<file path="config.mk">
export PLATFORM = ihp-sg13g2
export DESIGN_NAME = instr_cache_flat
export DESIGN_NICKNAME = d
export VERILOG_FILES = /design/src/rtl/global_signals_if.sv /design/src/rtl/instr_cache_if.sv /design/src/rtl/instr_cache.sv /design/src/flat_wrapper.sv
export SDC_FILE = /design/constraint.sdc
export NUM_CORES = 2
export LEC_CHECK = 0
export BUFFER_PORTS_ARGS = -buffer_cell sg13g2_buf_2
export CORE_UTILIZATION = 63
export DETAILED_ROUTE_END_ITERATION = 6
export GPL_ROUTABILITY_DRIVEN = 0
export GPL_TIMING_DRIVEN = 0
export PLACE_DENSITY = 0.83
export RECOVER_POWER = 25
export SLEW_MARGIN = 10
export SYNTH_ARGS = -nofsm -noshare
export SYNTH_HDL_FRONTEND = slang
export SYNTH_SLANG_ARGS = --single-unit
</file>
<file path="constraint.sdc">
create_clock -name gsi_clk -period 4.13 [get_ports gsi_clk]
set_input_delay 1.0325 -clock gsi_clk [delete_from_list [all_inputs] [get_ports gsi_clk]]
set_output_delay 1.0325 -clock gsi_clk [all_outputs]
set_load 0.05 [all_outputs]
</file>
<file path="src/rtl/global_signals_if.sv">
// Chip-wide clock, reset and control strobes shared by the fetch-side blocks.
interface global_signals_if;
    logic clk;
    logic reset;
    logic delete_tagged;

    modport master (output clk, output reset, output delete_tagged);
    modport slave  (input clk, input reset, input delete_tagged);
endinterface

</file>
<file path="src/rtl/instr_cache_if.sv">
// Dual fetch-port lookup and single line-fill memory channel of the instruction cache.
interface instr_cache_if #(
    parameter int unsigned XLEN = 32
);
    logic [1:0][XLEN-1:0] address_in;
    logic [1:0][31:0]     instr_out;
    logic [1:0]           hit;
    logic                 mem_read;
    logic [XLEN-1:0]      mem_address;
    logic [31:0]          mem_data;
    logic                 mem_ready;

    modport master (
        output address_in, output mem_data, output mem_ready,
        input  instr_out, input hit, input mem_read, input mem_address
    );
    modport slave (
        input  address_in, input mem_data, input mem_ready,
        output instr_out, output hit, output mem_read, output mem_address
    );
endinterface

</file>
<file path="src/rtl/instr_cache.sv">
// Direct-mapped, two-port lookup instruction cache with 4-word lines filled one beat at a time.
module instr_cache #(
    parameter int unsigned XLEN = 32,
    parameter int unsigned SETS = 16
) (
    global_signals_if.slave gsi,
    instr_cache_if.slave    bus
);
    localparam int unsigned IDX_W = $clog2(SETS);
    localparam int unsigned TAG_W = XLEN - 4 - IDX_W;

    localparam logic [0:0] IDLE = 1'b0;
    localparam logic [0:0] FILL = 1'b1;

    logic [SETS-1:0]  valid_q;
    logic [TAG_W-1:0] tag_q  [SETS];
    logic [3:0][31:0] data_q [SETS];

    logic [0:0]      state_q;
    logic [1:0]      beat_q;
    logic [XLEN-1:0] base_q;
    logic [IDX_W-1:0] idx_q;

    logic [1:0][IDX_W-1:0] idx;
    logic [1:0][TAG_W-1:0] tag;
    logic [1:0][1:0]       off;
    logic [1:0]            port_hit;
    logic [XLEN-5:0]       fill_line;
    logic                  start_fill;
    logic                  last_beat;

    always_comb begin
        for (int i = 0; i < 2; i++) begin
            idx[i]           = bus.address_in[i][4+IDX_W-1:4];
            tag[i]           = bus.address_in[i][XLEN-1:4+IDX_W];
            off[i]           = bus.address_in[i][3:2];
            port_hit[i]      = valid_q[idx[i]] && (tag_q[idx[i]] == tag[i]);
            bus.instr_out[i] = port_hit[i] ? data_q[idx[i]][off[i]] : 32'h0;
        end
    end

    assign bus.hit = port_hit;

    // Port 0 has priority; when both miss on one line a single fill covers both.
    assign fill_line  = !port_hit[0] ? bus.address_in[0][XLEN-1:4] : bus.address_in[1][XLEN-1:4];
    assign start_fill = (state_q == IDLE) && (port_hit != 2'b11);
    assign last_beat  = (state_q == FILL) && bus.mem_ready && (beat_q == 2'd3);

    assign bus.mem_read    = (state_q == FILL);
    assign bus.mem_address = base_q + XLEN'({beat_q, 2'b00});

    always_ff @(posedge gsi.clk) begin
        if (gsi.reset) begin
            valid_q <= '0;
            state_q <= IDLE;
            beat_q  <= 2'd0;
            base_q  <= '0;
            idx_q   <= '0;
        end else begin
            case (state_q)
                IDLE: begin
                    if (start_fill) begin
                        base_q                          <= {fill_line, 4'h0};
                        idx_q                           <= fill_line[IDX_W-1:0];
                        valid_q[fill_line[IDX_W-1:0]] <= 1'b0;
                        beat_q                          <= 2'd0;
                        state_q                         <= FILL;
                    end
                end
                FILL: begin
                    if (bus.mem_ready) begin
                        beat_q <= beat_q + 2'd1;
                    end
                    if (last_beat) begin
                        valid_q[idx_q] <= 1'b1;
                        state_q        <= IDLE;
                    end
                end
                default: state_q <= IDLE;
            endcase
        end
    end

    // Arrays carry no reset; the valid bits alone guard their contents.
    always_ff @(posedge gsi.clk) begin
        if (!gsi.reset && (state_q == FILL) && bus.mem_ready) begin
            data_q[idx_q][beat_q] <= bus.mem_data;
            if (beat_q == 2'd3) begin
                tag_q[idx_q] <= base_q[XLEN-1:4+IDX_W];
            end
        end
    end

    logic unused_inputs;
    assign unused_inputs = ^{bus.address_in[0][1:0], bus.address_in[1][1:0], gsi.delete_tagged};

endmodule

</file>
<file path="src/flat_wrapper.sv">
// flat-port wrapper written by rule: the top's interface ports become plain ports
module instr_cache_flat 
#(
    parameter int unsigned XLEN = 32,
    parameter int unsigned SETS = 16
)
  (gsi_clk, gsi_reset, gsi_delete_tagged, bus_address_in, bus_mem_data, bus_mem_ready, bus_instr_out, bus_hit, bus_mem_read, bus_mem_address);
  global_signals_if gsi_i ();
  instr_cache_if #(.XLEN(XLEN)) bus_i ();
  input wire logic [$bits(gsi_i.clk)-1:0] gsi_clk;
  input wire logic [$bits(gsi_i.reset)-1:0] gsi_reset;
  input wire logic [$bits(gsi_i.delete_tagged)-1:0] gsi_delete_tagged;
  input wire logic [$bits(bus_i.address_in)-1:0] bus_address_in;
  input wire logic [$bits(bus_i.mem_data)-1:0] bus_mem_data;
  input wire logic [$bits(bus_i.mem_ready)-1:0] bus_mem_ready;
  output wire logic [$bits(bus_i.instr_out)-1:0] bus_instr_out;
  output wire logic [$bits(bus_i.hit)-1:0] bus_hit;
  output wire logic [$bits(bus_i.mem_read)-1:0] bus_mem_read;
  output wire logic [$bits(bus_i.mem_address)-1:0] bus_mem_address;
  assign gsi_i.clk = gsi_clk;
  assign gsi_i.reset = gsi_reset;
  assign gsi_i.delete_tagged = gsi_delete_tagged;
  assign bus_i.address_in = bus_address_in;
  assign bus_i.mem_data = bus_mem_data;
  assign bus_i.mem_ready = bus_mem_ready;
  assign bus_instr_out = bus_i.instr_out;
  assign bus_hit = bus_i.hit;
  assign bus_mem_read = bus_i.mem_read;
  assign bus_mem_address = bus_i.mem_address;
  instr_cache #(.XLEN(XLEN), .SETS(SETS)) u_core (.gsi(gsi_i), .bus(bus_i));
endmodule
</file>
==> flow_metrics.tcl <==
set metrics [dict create \
    grt_first_pass_wirelength_um 1230000 \
    die_w_um 655 \
    critical_path_required_ns 3.10 \
    synth_common_cells "2647 x mux2_1, 2479 x dfrbpq_1, 1490 x mux4_1, 692 x buf_1, 311 x buf_2" \
    syn_to_final_growth_pct 22.8 \
    hold_violations 0 \
    dieArea_mm2 0.430 \
    post-place-ws_ns -4.11 \
    pwr-share-clk_pct 35.3 \
    ant_nets 0 \
    ctsRootBufferMaster "buf_16" \
    cts_buffers 391 \
    crit_chain "buf_1 > buf_2 > buf_1 > buf_2 > buf_1 > buf_1 > a21oi_1 > nor2_2 > buf_8" \
    internal_power_mw 50.7 \
    die_y_um 655 \
    rsz0062_at_grt "yes" \
    start_kind "input pin" \
    max_freq_mhz 212 \
    drive_above_1_share_pct 11.3 \
    ir_drop_uv 4120 \
    placementRows 163 \
    finalClockSkew_ns 0.0112 \
    cts_hold_buf 0 \
    drc 0 \
    fin_setup_tns_ns -31.46 \
    syn_avg_cell_area_um2 28.8 \
    port-buffer-count 135 \
    clk_pin_slew_worst_paths_ns 0.02 \
    hp-class "reg2reg" \
    period_needed_ns 4.71 \
    synthTopCellsByArea "dfrbpq_1 50%, mux4_1 23%, mux2_1 20%" \
    slowest_delay_ns 0.50 \
    design_area_mm2 0.298 \
    htreeDepth 6 \
    wl_per_cell_um 79.0 \
    cts_sinks 2479 \
    drv_fanout 2 \
    seqPwrFrac_pct 54.8 \
    dpl_cell_area_mm2 0.268 \
    vias 106750 \
    seq_area_frac_synth_pct 50.1 \
    grt_max_degree 17 \
    dp.cells 11894 \
    grt_pass1_vias 97259 \
    swShare_pct 18.5 \
    track_usage_pct 28.1 \
    setup_violations 66 \
    crit_type "in2out" \
    stdcell_count 12421 \
    critPathCaptureType "output port" \
    combPwrFrac_pct 9.8 \
    report.final.slew_viol_count 0 \
    power.switching_mw 11.5 \
    tapCellCount 0 \
    cp.arrival_ns 3.68 \
    cts_tree "built" \
    yosysUniqueCellTypes 33 \
    hold_ws_ns 0.329 \
    ios 199 \
    wl_um 981000 \
    tightest_slew_ns 0.882 \
    start_util_pct 63.5 \
    synth_area_leader_cell "dfrbpq_1" \
    clkLatencyLatePin_ns 0.48 \
    vias_per_cell 8.59 \
    yosysMostFrequentCell "mux2_1" \
    setup_ws_ns -0.581 \
    grt_antenna_before_repair 12 \
    grt_overflow 0 \
    violations "fanout limit, setup timing" \
    crit_path_max_fanout 8 \
    status "complete, but fails checks" \
    finalNetCount 12506 \
    cp_slowest_cell "buf_1" \
    ys_ff_latch 2479 \
    clockBufferDepth 4 \
    synth.top_cell.area_share_pct 50.1 \
    drt_first_pass_iters 7 \
    p_leak_nw 7860 \
    ys_warn_count 1 \
    core_area_mm2 0.382 \
    power.density_mw_per_mm2 209 \
    syn_area_mm2 0.242 \
    drt_iter0_markers 16104 \
    crit_top_cell "buf_1" \
    synthCells 8412 \
    relSlewSlack_pct 64.8 \
    synthFlopType "dfrbpq_1" \
    final_util_pct 78.0 \
    hpwl_um 764000 \
    p_total_mw 62.3 \
    post-route-period-util_pct 114 \
    cap_violations 0 \
]
## final cells by class
| type | instances | area, um2 |
|---|---|---|
| tie cells | 2481 | 18000 |
| clock inverters | 1 | 5.44 |
| inverters | 18 | 161 |
| fillers | 12527 | 84100 |
| repair buffers | 1124 | 16100 |
| clock buffers | 401 | 18200 |
| flip-flops and latches | 2479 | 121000 |
| diodes | 6 | 32.7 |
| multi-input cells | 4829 | 112000 |
| plain buffers | 1082 | 12200 |
## sequential cells by signal, indices dropped and copies added, names as in the netlist
name                 cells
u_core.bus.mem_read      1
u_core.valid_q          16
u_core.beat_q            2
u_core.base_q           25
u_core.tag_q           384
u_core.idx_q             3
u_core.data_q         2048
## cell families after synthesis
kind of cell / count (synthesis) / share of synthesized area [%]
muxes: 4137 / 43.2
DFF: 2479 / 50.1
buffers and inverters: 1102 / 4.04
and+or+nand+nor: 460 / 1.58
AOI/OAI and AO/OA: 155 / 0.607
xor gates and xnor gates: 77 / 0.461
other: 2 / 0.00599
## critical path, delay by kind of cell
kind / cells / cell delay (ns)
buf+inv: 7 / 2.04
simple gates: 1 / 0.26
compound gates: 1 / 0.32
## layout by cell type (no fill, tap or decap), drive strengths merged, types with 5 or more instances in the layout
cell type     n
mux2       2647
buf        2607
dfrbpq     2479
tiehi      2479
mux4       1490
nor2        116
a21oi       112
nand2       108
nor2b        75
nor3         58
xnor2        47
nand2b       42
xor2         30
nand3        21
o21ai        20
inv          19
a22oi        16
or2          11
nand4         9
and2          8
antennanp     6
a221oi        6
nor4          5
## timing repair
item	4_1_cts	5_1_grt
resized for setup	1514	130
setup buffers	89	37
setup endpoints to repair	113	84
pin swaps	63	27
## power groups by stage
stage	clock network (mW)	registers [mW]	logic (mW)
global placement	0	34.3	5.05
floorplan	0	34.2	3.38
CTS	21.5	34.1	5.76
detailed placement	0	34.3	5.49
global route	22.3	34.2	6.07
finish	22.0	34.1	6.12
## final timing paths
| path | cells past startpoint | slack, ns | start | endpoint |
|---|---|---|---|---|
| max | 9 | -0.58 | bus_address_in[35] | bus_instr_out[36] |
| min | 1 | 0.33 | u_core.data_q[13][51] | u_core.data_q[13][51] |
| max reg2reg | 11 | 0.55 | u_core.idx_q[1] | u_core.data_q[2][105] |
| min reg2reg | 1 | 0.33 | u_core.data_q[13][51] | u_core.data_q[13][51] |
## metal layers
layer / track usage, % / share of wire (%) / wire, um
Metal5: 3.77 / 4.8 / 47100
Metal4: 15.1 / 20 / 196000
Metal2: 53.9 / 35 / 345000
Metal3: 41.8 / 40 / 393000
Note: power is estimated with default switching activity, not from simulation.
